[src/rtl/bridge_pkg.sv]
// Shared types for the client-to-AXI4-Lite bridge: FSM states, request record
// and the AXI response code treated as success.
package bridge_pkg;

    parameter int ADDR_W = 17;
    parameter int DATA_W = 64;

    localparam logic [1:0] RESP_OKAY = 2'b00;

    typedef enum logic [2:0] {
        ST_IDLE,
        ST_RD_ADDR,
        ST_RD_DATA,
        ST_WR_REQ,
        ST_WR_RESP,
        ST_DONE
    } bridge_st_e;

    typedef struct packed {
        logic              r_wb;
        logic [ADDR_W-1:0] addr;
        logic [DATA_W-1:0] data;
    } bridge_req_t;

endpackage

[src/rtl/bridge_req_fifo.sv]
// Request queue for the AXI4-Lite bridge: first-word-fall-through FIFO with
// wrap-bit pointers, so full and empty need no separate occupancy counter.
module bridge_req_fifo #(
    parameter int WIDTH = 82,
    parameter int DEPTH = 4
) (
    input  logic             clk,
    input  logic             rst_n,
    input  logic             push,
    input  logic [WIDTH-1:0] wdata,
    input  logic             pop,
    output logic [WIDTH-1:0] rdata,
    output logic             full,
    output logic             empty
);
    localparam int PTR_W = $clog2(DEPTH);

    logic [WIDTH-1:0] mem [DEPTH];
    logic [PTR_W:0]   wr_ptr_reg;
    logic [PTR_W:0]   rd_ptr_reg;

    assign full  = (wr_ptr_reg[PTR_W] != rd_ptr_reg[PTR_W]) &&
                   (wr_ptr_reg[PTR_W-1:0] == rd_ptr_reg[PTR_W-1:0]);
    assign empty = (wr_ptr_reg == rd_ptr_reg);
    assign rdata = mem[rd_ptr_reg[PTR_W-1:0]];

    always_ff @(posedge clk or negedge rst_n) begin
        if (!rst_n) begin
            wr_ptr_reg <= '0;
            rd_ptr_reg <= '0;
        end else begin
            if (push && !full) begin
                wr_ptr_reg <= wr_ptr_reg + 1'b1;
            end
            if (pop && !empty) begin
                rd_ptr_reg <= rd_ptr_reg + 1'b1;
            end
        end
    end

    // Storage carries no reset; validity is defined purely by the pointers.
    always_ff @(posedge clk) begin
        if (push && !full) begin
            mem[wr_ptr_reg[PTR_W-1:0]] <= wdata;
        end
    end

endmodule

[src/rtl/axi_lite_bridge_q.sv]
// Queued client-to-AXI4-Lite bridge: one transaction in flight, strict order.
// Define BRIDGE_RESP_CHK_EN to add the C_err port driven from RRESP/BRESP.
module axi_lite_bridge_q #(
    parameter int ADDR_W = 17,
    parameter int DATA_W = 64,
    parameter int DEPTH  = 4
) (
    input  logic              clk,
    input  logic              rst_n,
    input  logic              C_in_valid,
    output logic              C_in_ready,
    input  logic              C_r_wb,
    input  logic [ADDR_W-1:0] C_addr,
    input  logic [DATA_W-1:0] C_data_w,
    output logic              C_out_valid,
    output logic [DATA_W-1:0] C_data_r,
`ifdef BRIDGE_RESP_CHK_EN
    output logic              C_err,
`endif
    output logic              AR_VALID,
    input  logic              AR_READY,
    output logic [ADDR_W-1:0] AR_ADDR,
    input  logic              R_VALID,
    output logic              R_READY,
    input  logic [DATA_W-1:0] R_DATA,
    input  logic [1:0]        R_RESP,
    output logic              AW_VALID,
    input  logic              AW_READY,
    output logic [ADDR_W-1:0] AW_ADDR,
    output logic              W_VALID,
    input  logic              W_READY,
    output logic [DATA_W-1:0] W_DATA,
    input  logic              B_VALID,
    output logic              B_READY,
    input  logic [1:0]        B_RESP
);
    import bridge_pkg::*;

    localparam int REQ_W = 1 + ADDR_W + DATA_W;

    logic [REQ_W-1:0]  head;
    logic              head_r_wb;
    logic [ADDR_W-1:0] head_addr;
    logic [DATA_W-1:0] head_data;
    logic              fifo_full, fifo_empty, fifo_push, fifo_pop;
    logic              ready_reg;

    bridge_st_e        state_reg, state_next;
    logic              ar_valid_reg, ar_valid_next;
    logic [ADDR_W-1:0] ar_addr_reg, ar_addr_next;
    logic              r_ready_reg, r_ready_next;
    logic              aw_valid_reg, aw_valid_next;
    logic [ADDR_W-1:0] aw_addr_reg, aw_addr_next;
    logic              w_valid_reg, w_valid_next;
    logic [DATA_W-1:0] w_data_reg, w_data_next;
    logic              aw_done_reg, aw_done_next;
    logic              w_done_reg, w_done_next;
    logic              b_ready_reg, b_ready_next;
    logic [DATA_W-1:0] data_r_reg, data_r_next;
    logic              out_valid_reg, out_valid_next;

    assign {head_r_wb, head_addr, head_data} = head;

    // ready_reg keeps C_in_ready low through reset and for the first edge after it.
    assign C_in_ready = ready_reg && !fifo_full;
    assign fifo_push  = C_in_valid && C_in_ready;

    bridge_req_fifo #(
        .WIDTH(REQ_W),
        .DEPTH(DEPTH)
    ) u_fifo (
        .clk   (clk),
        .rst_n (rst_n),
        .push  (fifo_push),
        .wdata ({C_r_wb, C_addr, C_data_w}),
        .pop   (fifo_pop),
        .rdata (head),
        .full  (fifo_full),
        .empty (fifo_empty)
    );

    always_ff @(posedge clk or negedge rst_n) begin
        if (!rst_n) begin
            ready_reg     <= 1'b0;
            state_reg     <= ST_IDLE;
            ar_valid_reg  <= 1'b0;
            ar_addr_reg   <= '0;
            r_ready_reg   <= 1'b0;
            aw_valid_reg  <= 1'b0;
            aw_addr_reg   <= '0;
            w_valid_reg   <= 1'b0;
            w_data_reg    <= '0;
            aw_done_reg   <= 1'b0;
            w_done_reg    <= 1'b0;
            b_ready_reg   <= 1'b0;
            data_r_reg    <= '0;
            out_valid_reg <= 1'b0;
        end else begin
            ready_reg     <= 1'b1;
            state_reg     <= state_next;
            ar_valid_reg  <= ar_valid_next;
            ar_addr_reg   <= ar_addr_next;
            r_ready_reg   <= r_ready_next;
            aw_valid_reg  <= aw_valid_next;
            aw_addr_reg   <= aw_addr_next;
            w_valid_reg   <= w_valid_next;
            w_data_reg    <= w_data_next;
            aw_done_reg   <= aw_done_next;
            w_done_reg    <= w_done_next;
            b_ready_reg   <= b_ready_next;
            data_r_reg    <= data_r_next;
            out_valid_reg <= out_valid_next;
        end
    end

    always_comb begin
        state_next     = state_reg;
        ar_valid_next  = ar_valid_reg;
        ar_addr_next   = ar_addr_reg;
        r_ready_next   = r_ready_reg;
        aw_valid_next  = aw_valid_reg;
        aw_addr_next   = aw_addr_reg;
        w_valid_next   = w_valid_reg;
        w_data_next    = w_data_reg;
        aw_done_next   = aw_done_reg;
        w_done_next    = w_done_reg;
        b_ready_next   = b_ready_reg;
        data_r_next    = data_r_reg;
        out_valid_next = 1'b0;
        fifo_pop       = 1'b0;
        case (state_reg)
            ST_IDLE: begin
                if (!fifo_empty) begin
                    fifo_pop = 1'b1;
                    if (head_r_wb) begin
                        ar_valid_next = 1'b1;
                        ar_addr_next  = head_addr;
                        state_next    = ST_RD_ADDR;
                    end else begin
                        aw_valid_next = 1'b1;
                        aw_addr_next  = head_addr;
                        w_valid_next  = 1'b1;
                        w_data_next   = head_data;
                        aw_done_next  = 1'b0;
                        w_done_next   = 1'b0;
                        state_next    = ST_WR_REQ;
                    end
                end
            end
            ST_RD_ADDR: begin
                if (AR_READY) begin
                    ar_valid_next = 1'b0;
                    r_ready_next  = 1'b1;
                    state_next    = ST_RD_DATA;
                end
            end
            ST_RD_DATA: begin
                if (R_VALID) begin
                    data_r_next  = R_DATA;
                    r_ready_next = 1'b0;
                    state_next   = ST_DONE;
                end
            end
            ST_WR_REQ: begin
                // AW and W complete independently, possibly in the same cycle.
                if (aw_valid_reg && AW_READY) begin
                    aw_valid_next = 1'b0;
                    aw_done_next  = 1'b1;
                end
                if (w_valid_reg && W_READY) begin
                    w_valid_next = 1'b0;
                    w_done_next  = 1'b1;
                end
                if (aw_done_next && w_done_next) begin
                    b_ready_next = 1'b1;
                    state_next   = ST_WR_RESP;
                end
            end
            ST_WR_RESP: begin
                if (B_VALID) begin
                    b_ready_next = 1'b0;
                    data_r_next  = '0;
                    state_next   = ST_DONE;
                end
            end
            ST_DONE: begin
                out_valid_next = 1'b1;
                state_next     = ST_IDLE;
            end
            default: begin
                state_next = ST_IDLE;
            end
        endcase
    end

    assign AR_VALID    = ar_valid_reg;
    assign AR_ADDR     = ar_addr_reg;
    assign R_READY     = r_ready_reg;
    assign AW_VALID    = aw_valid_reg;
    assign AW_ADDR     = aw_addr_reg;
    assign W_VALID     = w_valid_reg;
    assign W_DATA      = w_data_reg;
    assign B_READY     = b_ready_reg;
    assign C_data_r    = data_r_reg;
    assign C_out_valid = out_valid_reg;

`ifdef BRIDGE_RESP_CHK_EN
    logic err_reg;
    logic err_out_reg;

    always_ff @(posedge clk or negedge rst_n) begin
        if (!rst_n) begin
            err_reg     <= 1'b0;
            err_out_reg <= 1'b0;
        end else begin
            if (state_reg == ST_RD_DATA && R_VALID) begin
                err_reg <= (R_RESP != RESP_OKAY);
            end else if (state_reg == ST_WR_RESP && B_VALID) begin
                err_reg <= (B_RESP != RESP_OKAY);
            end
            err_out_reg <= (state_reg == ST_DONE) && err_reg;
        end
    end

    assign C_err = err_out_reg;
`else
    logic unused_resp;
    assign unused_resp = ^{R_RESP, B_RESP};
`endif

endmodule

[config.mk]
export PLATFORM = ihp-sg13g2
export DESIGN_NAME = axi_lite_bridge_q
export DESIGN_NICKNAME = d
export VERILOG_FILES = /design/src/rtl/bridge_pkg.sv /design/src/rtl/bridge_req_fifo.sv /design/src/rtl/axi_lite_bridge_q.sv
export SDC_FILE = /design/constraint.sdc
export NUM_CORES = 1
export LEC_CHECK = 0
export BUFFER_PORTS_ARGS = -buffer_cell sg13g2_buf_2
export CAP_MARGIN = 10
export CORE_MARGIN = 20
export CORE_UTILIZATION = 40
export CTS_CLUSTER_DIAMETER = 150
export DETAILED_ROUTE_END_ITERATION = 8
export HOLD_SLACK_MARGIN = 0.02
export PLACE_DENSITY = 0.65
export SKIP_LAST_GASP = 1
export SYNTH_ARGS = -nofsm -noshare
export SYNTH_HDL_FRONTEND = slang
export SYNTH_SLANG_ARGS = --single-unit
export TNS_END_PERCENT = 20
[constraint.sdc]
create_clock -name clk -period 1.6 [get_ports clk]
set_input_delay 0.24 -clock clk [delete_from_list [all_inputs] [get_ports clk]]
set_output_delay 0.24 -clock clk [all_outputs]
set_load 0.01 [all_outputs]
==> results of run 1 <==
synthesized netlist by cell type (2+ instances only):
| master | instances | area, um^2 |
|---|---|---|
| dfrbpq_1 | 508 | 24900 |
| mux2_1 | 428 | 7770 |
| nand2_1 | 137 | 994 |
| mux4_1 | 82 | 3120 |
| o21ai_1 | 68 | 617 |
| buf_1 | 47 | 341 |
| buf_4 | 18 | 261 |
| buf_2 | 15 | 136 |
| buf_8 | 15 | 354 |
| a21oi_1 | 9 | 81.6 |
| nor2b_1 | 8 | 72.6 |
| nand2b_1 | 7 | 63.5 |
| nor2_1 | 7 | 50.8 |
| xor2_1 | 7 | 102 |
| buf_16 | 6 | 272 |
| nor4_1 | 5 | 54.4 |
| nor3_1 | 4 | 36.3 |
| xnor2_1 | 4 | 58.1 |
| and2_1 | 2 | 18.1 |
| and3_1 | 2 | 25.4 |
| inv_1 | 2 | 10.9 |
| nand3b_1 | 2 | 25.4 |
| nor4_2 | 2 | 43.5 |
cells by family after synthesis:
kind of cell / Yosys count / share of synthesized area [%]
other cells: 1 / 0.0184
flops: 508 / 63.0
buf+inv: 103 / 3.48
mux: 510 / 27.6
compound gates: 78 / 1.80
simple gates: 183 / 3.72
xor+xnor: 11 / 0.404
final timing paths:
kind	from	end	slack (ns)	depth (start not counted)
min in group asynchronous	rst_n	W_DATA[47]	0.36	2
max in group asynchronous	rst_n	C_data_r[39]	0.74	4
hold / removal	R_DATA[44]	C_data_r[44]	0.09	3
hold reg to reg	C_data_r[4]	C_data_r[4]	0.29	2
setup reg to reg	u_fifo.rd_ptr_reg[1]	u_fifo.mem[3][8]	0.14	7
setup / recovery	u_fifo.rd_ptr_reg[1]	u_fifo.mem[3][8]	0.14	7
power by group through the flow:
stage | sequential [W] | clock [W] | combinational (W)
finish | 0.0281 | 0.0111 | 0.0139
detailed placement | 0.0282 | 0 | 0.0138
floorplan | 0.0278 | 0 | 0.00996
global route | 0.0286 | 0.0117 | 0.0150
CTS | 0.0281 | 0.0113 | 0.0139
global placement | 0.0280 | 0 | 0.0136
cell type report:
type,count,area [um^2],share of cell area (%)
flip-flops and latches,508,24900,50.3
multi-input cells,782,13200,26.7
repair buffers,557,5270,10.7
clock buffers,81,3670,7.43
tie cells,329,2390,4.83
clock inverters,1,10.9,0.0220
inverters,2,10.9,0.0220
critical path, delay by kind of cell (launching register included):
family,cells,cell delay [ns]
buf+inv,2,0.35
xor+xnor,1,0.19
simple gates,3,0.43
flops,1,0.19
mux,1,0.20
layer usage:
metal	global-route usage, %	share of wire (%)	vias to the layer above
Metal3	15.1	53	53
Metal4	0	0.30	2
Metal1	-	-	6929
Metal5	0	0.0039	-
Metal2	16.4	46	5932
repair_timing:
| action | CTS | global route |
|---|---|---|
| hold endpoints to repair | 17 | 0 |
| hold buffers | 17 | 0 |
| gates resized for setup | 0 | 1 |
| setup endpoints to repair | 0 | 55 |
| setup buffers | 0 | 8 |
through the flow:
stage | area, um^2 | util, % | cells
6_report | 49500 | 50.8 | 2260
5_1_grt | 49500 | 50.8 | 2260
4_1_cts | 49400 | 50.8 | 2252
3_5_place_dp | 45400 | 46.7 | 2153
3_3_place_gp | 45400 | 46.7 | 2152
2_1_floorplan | 41900 | - | 1722
==> flow_summary.yaml, run 1 <==
power:
  combinationalPowerShare_pct: 26.2
  power.internal_w: 0.0416
  clkPwrFrac_pct: 20.9
  cellPowerDensity_nw_per_um2: 1070
  finalPower_w: 0.0531
  sequentialPowerShare_pct: 52.9
  swShare_pct: 21.5
  leakage_nw: 3390
  switching_power_w: 0.0114
  ir_drop_mv: 12.0
floorplanning:
  rows: 82
  die_w_um: 354
  dieArea_um2: 125000
  die_y_um: 354
  tap_cells: 0
  start_util_pct: 40.6
  ios: 327
  core_area_um2: 97300
worst_setup_path:
  startpoint_type: "register"
  cp_slowest_cell: "mux2_1"
  worst_setup_path_end_kind: "register"
  crit_chain: "xor2_1, nor3_2, nor2_2, and3_1, buf_4, buf_2, mux2_1"
  required_ns: 1.81
  max_stage_delay_ns: 0.20
  arrival_ns: 1.67
  worstSetupPathType: "register to register"
  cp_max_fo: 8
sta:
  slew_violations: 0
  setup_viol: 0
  slew_headroom_pct: 83.0
  skew_ns: 0.0116
  whs_ns: 0.0856
  fin_setup_tns_ns: 0
  period_share_pct: 91.5
  period_needed_ns: 1.46
  final-hold-violation-count: 0
  clock.fmax_mhz: 683
  drv_fanout: 1
  worst_pin_slew_ns: 0.426
  worst_slack_ns: 0.136
  rsz0062_at_grt: "no"
finish:
  drive_gt1_share_pct: 22.0
  final_nets: 2419
  fillers: 5057
  area_growth_pct: 25.2
  antenna_cells: 0
  mostFrequentLayoutCell: "dfrbpq_1"
  largest_register_ffs: 328
  layout_common_cells: "508 x dfrbpq_1, 428 x mux2_1, 376 x buf_2"
routing:
  antenna_left: 0
  wl_per_cell_um: 33.8
  drt-total-wl_mm: 76.3
  drc: 0
  wl_metal3_mm: 40.8
  metal4WireLength_um: 229
  metal2_length_mm: 35.3
  num_vias: 12900
  viasPerCell: 5.72
  dr.pass1.iters: 4
  drt_iter0_drc: 424
placement:
  pre_cts_slack_ns: 0.0477
  hpwl_mm: 58.7
  numPortBuffers: 322
  place.gp.congestion: 0.598
logic_synthesis:
  synth_seq_area_share_pct: 63.0
  ys_ff_latch: 508
  syn_area_um2: 39500
  avgSynthCellArea_um2: 28.3
  synth.distinct_cells: 32
  synthCells: 1394
  yosysWarnings: 1
  synthFlopType: "dfrbpq_1"
global_route:
  overflow: 0
  grt_pass1_wl_mm: 114
  grt_max_degree: 17
  antenna_found_initial: 0
  grt_pass1_vias: 14700
  grt.total_usage_pct: 7.87
clock_network:
  cts_root_buf: "buf_16"
  clock_sinks: 508
  path_clk_slew_ns: 0.02
  cts.path.max_buffers: 3
  h-tree-depth: 4
  clock_latency_ns: 0.33
  tritoncts: "done"
  cts_buffers: 81
status:
  violations: "fanout limit"
  status: "complete, but fails checks"
worst_hold_path:
  min_path_type: "input pin to register"
run:
  cap_violations: 0
No activity file was read; power rests on OpenSTA's default activity.
==> run 2: changes to the inputs <==
- CORE_MARGIN: 20 -> 30
- PLACE_DENSITY: 0.65 -> 0.61
==> flow_summary.yaml, run 2 (synthesized netlist as in run 1, its figures left out) <==
status:
  status: "complete, but fails checks"
  violations: "fanout limit"
floorplanning:
  die_w_um: 374
  rows: 83
  core_area_um2: 98500
  ios: 327
  dieArea_um2: 140000
  die_y_um: 374
  tap_cells: 0
  start_util_pct: 40.1
sta:
  final-hold-violation-count: 0
  worst_slack_ns: 0.0527
  drv_fanout: 1
  period_share_pct: 96.7
  clock.fmax_mhz: 646
  worst_pin_slew_ns: 0.409
  setup_viol: 0
  slew_violations: 0
  slew_headroom_pct: 83.7
  skew_ns: 0.0307
  rsz0062_at_grt: "yes"
  period_needed_ns: 1.55
worst_setup_path:
  r2r_setup_slack_ns: 0.05
  startpoint_type: "register"
  worst_setup_path_end_kind: "register"
  critPathLaunch: "state_reg[1]"
  r2r-start: "state_reg[1]"
  ff2ff_path_depth: 8
  required_ns: 1.80
  rr_endpoint: "C_data_r[55]"
  cp_max_fo: 8
  worstSetupPathType: "register to register"
  arrival_ns: 1.75
routing:
  dr.pass1.iters: 4
  wl_per_cell_um: 35.3
  antenna_left: 0
  drc: 0
  num_vias: 13300
  viasPerCell: 5.74
  drt-total-wl_mm: 81.9
  drt_iter0_drc: 392
finish:
  drive_gt1_share_pct: 21.6
  largest_register_ffs: 328
  final_nets: 2478
  final_core_util_pct: 51.5
  antenna_cells: 0
  mostFrequentLayoutCell: "dfrbpq_1"
  area_growth_pct: 28.3
  layout_common_cells: "508 x dfrbpq_1, 428 x mux2_1, 368 x buf_2"
  final_cell_area_um2: 50700
clock_network:
  tritoncts: "done"
  path_clk_slew_ns: 0.03
  h-tree-depth: 4
  cts_buffers: 81
  cts.path.max_buffers: 3
  cts_root_buf: "buf_16"
  clock_sinks: 508
  clock_latency_ns: 0.34
placement:
  place.gp.congestion: 0.593
  hpwl_mm: 61.3
  place_area_um2: 45500
  numPortBuffers: 322
  pre_cts_slack_ns: -0.0500
worst_hold_path:
  hold_start: "R_DATA[46]"
  hold_depth: 3
  hold_end: "C_data_r[46]"
  min_path_type: "input pin to register"
global_route:
  grt_pass1_wl_mm: 117
  grt_pass1_vias: 14800
  overflow: 0
  grt_max_degree: 17
  grt.total_usage_pct: 7.37
  antenna_found_initial: 0
power:
  cellPowerDensity_nw_per_um2: 1050
  finalPower_w: 0.0534
  ir_drop_mv: 9.11
  leakage_nw: 3410
run:
  cap_violations: 0
[run 2: cell count changes in the layout (fill, tap and decap cells not counted), sizes merged]
cell | before | now
dlygate4sd3 | 17 | 86
buf | 621 | 611
[run 2: stage by stage]
stage	setup TNS, ns	instances	hold slack [ns]
finish	0	2319	0.0990
global route	-1.20	2319	0.0219
CTS	-0.0958	2261	0.0213
detailed placement	-0.223	2143	0.275
global placement	-0.0773	2140	0.271
floorplan	0	1722	0.282
[run 2: worst max-delay path by stage]
stage | end | slack (ns) | cells past startpoint
global route | C_data_r[55] | -0.08 | 8
finish | C_data_r[55] | 0.05 | 8
global placement | AR_ADDR[8] | -0.02 | 7
CTS | u_fifo.mem[3][9] | -0.02 | 6
floorplan | AW_ADDR[0] | 0.24 | 9
detailed placement | AR_ADDR[8] | -0.05 | 7
[run 2: worst max-delay path, cell delays in order, from the launching register on]
cell	delay, ns
dfrbpq_1	0.25
inv_1	0.16
a22oi_1	0.11
or2_1	0.28
buf_8	0.17
buf_8	0.08
buf_1	0.18
nand2_1	0.12
o21ai_1	0.06
[run 2: where the power goes]
part | total (W) | internal (W) | switching (W)
combinational | 0.0142 | 0.00857 | 0.00562
sequential | 0.0280 | 0.0259 | 0.00215
clock | 0.0112 | 0.00736 | 0.00382
total | 0.0534 | 0.0418 | 0.0116
[run 2: what timing repair did]
| action | CTS | global route |
|---|---|---|
| resized for setup | 1 | 8 |
| setup endpoints to repair | 23 | 215 |
| setup buffers | 0 | 8 |
| hold buffers | 36 | 50 |
| endpoints found under the hold margin | 36 | 109 |
| pin swaps | 0 | 3 |
[run 2: layout make-up]
| cell class | count | area, um^2 |
|---|---|---|
| fill | 5122 | 47800 |
| tie | 329 | 2390 |
| clock inverter | 1 | 10.9 |
| multi-input combinational | 782 | 13200 |
| sequential | 508 | 24900 |
| clock buffer | 81 | 3670 |
| timing repair buffer | 616 | 6470 |
| inverter | 2 | 10.9 |
[run 2: layer usage]
metal   wire [um]  track usage [%]
Metal4        407                0
Metal2      42000             16.9
Metal5          0                0
Metal3      39500             12.9
==> run 3: changes to the inputs <==
- TNS_END_PERCENT: 20 -> 5
- clock period: 1.6 -> 1.5 ns (I/O delays scaled with it)
==> flow_summary.yaml, run 3 (synthesized netlist as in run 1, its figures left out) <==
global_route:
  grt_pass1_vias: 14800
  overflow: 0
  antenna_found_initial: 0
  grt.total_usage_pct: 7.23
  grt_pass1_wl_mm: 114
  grt_max_degree: 17
floorplanning:
  start_util_pct: 40.1
  dieArea_um2: 140000
  core_area_um2: 98500
  die_y_um: 374
  rows: 83
  tap_cells: 0
  ios: 327
  die_w_um: 374
sta:
  worst_pin_slew_ns: 0.430
  period_needed_ns: 1.45
  final-hold-violation-count: 0
  drv_fanout: 1
  slew_violations: 0
  skew_ns: 0.0188
  period_share_pct: 96.7
  clock.fmax_mhz: 689
  slew_headroom_pct: 82.9
  setup_viol: 0
  rsz0062_at_grt: "yes"
  whs_ns: 0.0739
routing:
  wl_per_cell_um: 34.0
  viasPerCell: 5.70
  num_vias: 13300
  drt_iter0_drc: 409
  drc: 0
  antenna_left: 0
  drt-total-wl_mm: 79.2
  dr.pass1.iters: 4
finish:
  layoutNonFillerInstCount: 2330
  final_core_util_pct: 51.8
  area_growth_pct: 29.2
  layout_common_cells: "507 x dfrbpq_1, 428 x mux2_1, 373 x buf_2"
  drive_gt1_share_pct: 22.1
  final_nets: 2489
  antenna_cells: 0
  largest_register_ffs: 328
  mostFrequentLayoutCell: "dfrbpq_1"
  fillers: 5088
worst_setup_path:
  arrival_ns: 1.66
  worstSetupPathType: "register to register"
  cp_max_fo: 8
  worst_setup_path_end_kind: "register"
  startpoint_type: "register"
  required_ns: 1.71
placement:
  hpwl_mm: 60.9
  place.gp.congestion: 0.592
  place_inst: 2146
  numPortBuffers: 322
power:
  cellPowerDensity_nw_per_um2: 1120
  finalPower_w: 0.0570
  ir_drop_mv: 20.8
  leakage_nw: 3400
status:
  violations: "fanout limit"
  status: "complete, but fails checks"
clock_network:
  clock_latency_ns: 0.34
  cts_root_buf: "buf_16"
  path_clk_slew_ns: 0.02
  clock_sinks: 508
  cts_buffers: 81
  tritoncts: "done"
  h-tree-depth: 4
  cts.path.max_buffers: 3
worst_hold_path:
  min_path_type: "input pin to register"
run:
  cap_violations: 0
## run 3: cell count changes in the layout (fill, tap and decap cells not counted), sizes merged
cell	delta
buf	-3
dlygate4sd3	+14
## run 3: path summary, 6_finish.rpt
path,startpoint,endpoint,slack (ns),cells past startpoint
max,u_fifo.rd_ptr_reg[0],AW_ADDR[3],0.05,8
min,R_DATA[1],C_data_r[1],0.07,3
max reg2reg,u_fifo.rd_ptr_reg[0],AW_ADDR[3],0.05,8
min reg2reg,C_data_r[31],C_data_r[31],0.28,2
max in group asynchronous,rst_n,C_data_r[29],0.74,3
min in group asynchronous,rst_n,W_DATA[18],0.23,1
## run 3: worst max-delay path, cell delays in order, from the launching register on
cell	delay, ns
dfrbpq_2	0.20
xor2_1	0.16
buf_1	0.11
nor3_1	0.06
nor4_2	0.11
nor2b_2	0.19
buf_16	0.11
buf_1	0.18
mux2_1	0.21
## run 3: routing by layer
layer	vias up	routed length, um	track usage [%]
Metal5	-	0	0
Metal1	7074	-	-
Metal4	0	391	0.0786
Metal3	66	39000	13.1
Metal2	6139	39900	15.9
## run 3: final cells by class
class                      instances  area (um^2)  area share, %
multi-input combinational        782        13200           25.9
clock inverter                     1         10.9         0.0213
timing repair buffer             627         6830           13.4
sequential                       508        24900           48.8
clock buffer                      81         3670           7.20
tie                              329         2390           4.68
inverter                           2         10.9         0.0213
## run 3: stage by stage
step	setup TNS (ns)	instance area (um^2)	setup WS, ns
final	0	51000	0.0490
after floorplan	0	41900	0.142
after global placement	-0.178	45700	-0.0186
after CTS	-0.304	50000	-0.0297
after global routing	-0.974	51000	-0.0601
after detailed placement	-0.874	45700	-0.0369
## run 3: timing repair
item | 4_1_cts | 5_1_grt
hold buffers | 37 | 63
gates resized for setup | 0 | 3
endpoints found under the hold margin | 37 | 199
endpoints found under the setup margin | 77 | 174
setup buffers | 1 | 1
pin swaps | 0 | 1
## run 3: where the power goes
group          switching [W]  internal (W)  total (W)
logic                0.00596       0.00929     0.0152
clock network        0.00405       0.00785     0.0119
registers            0.00226        0.0276     0.0299
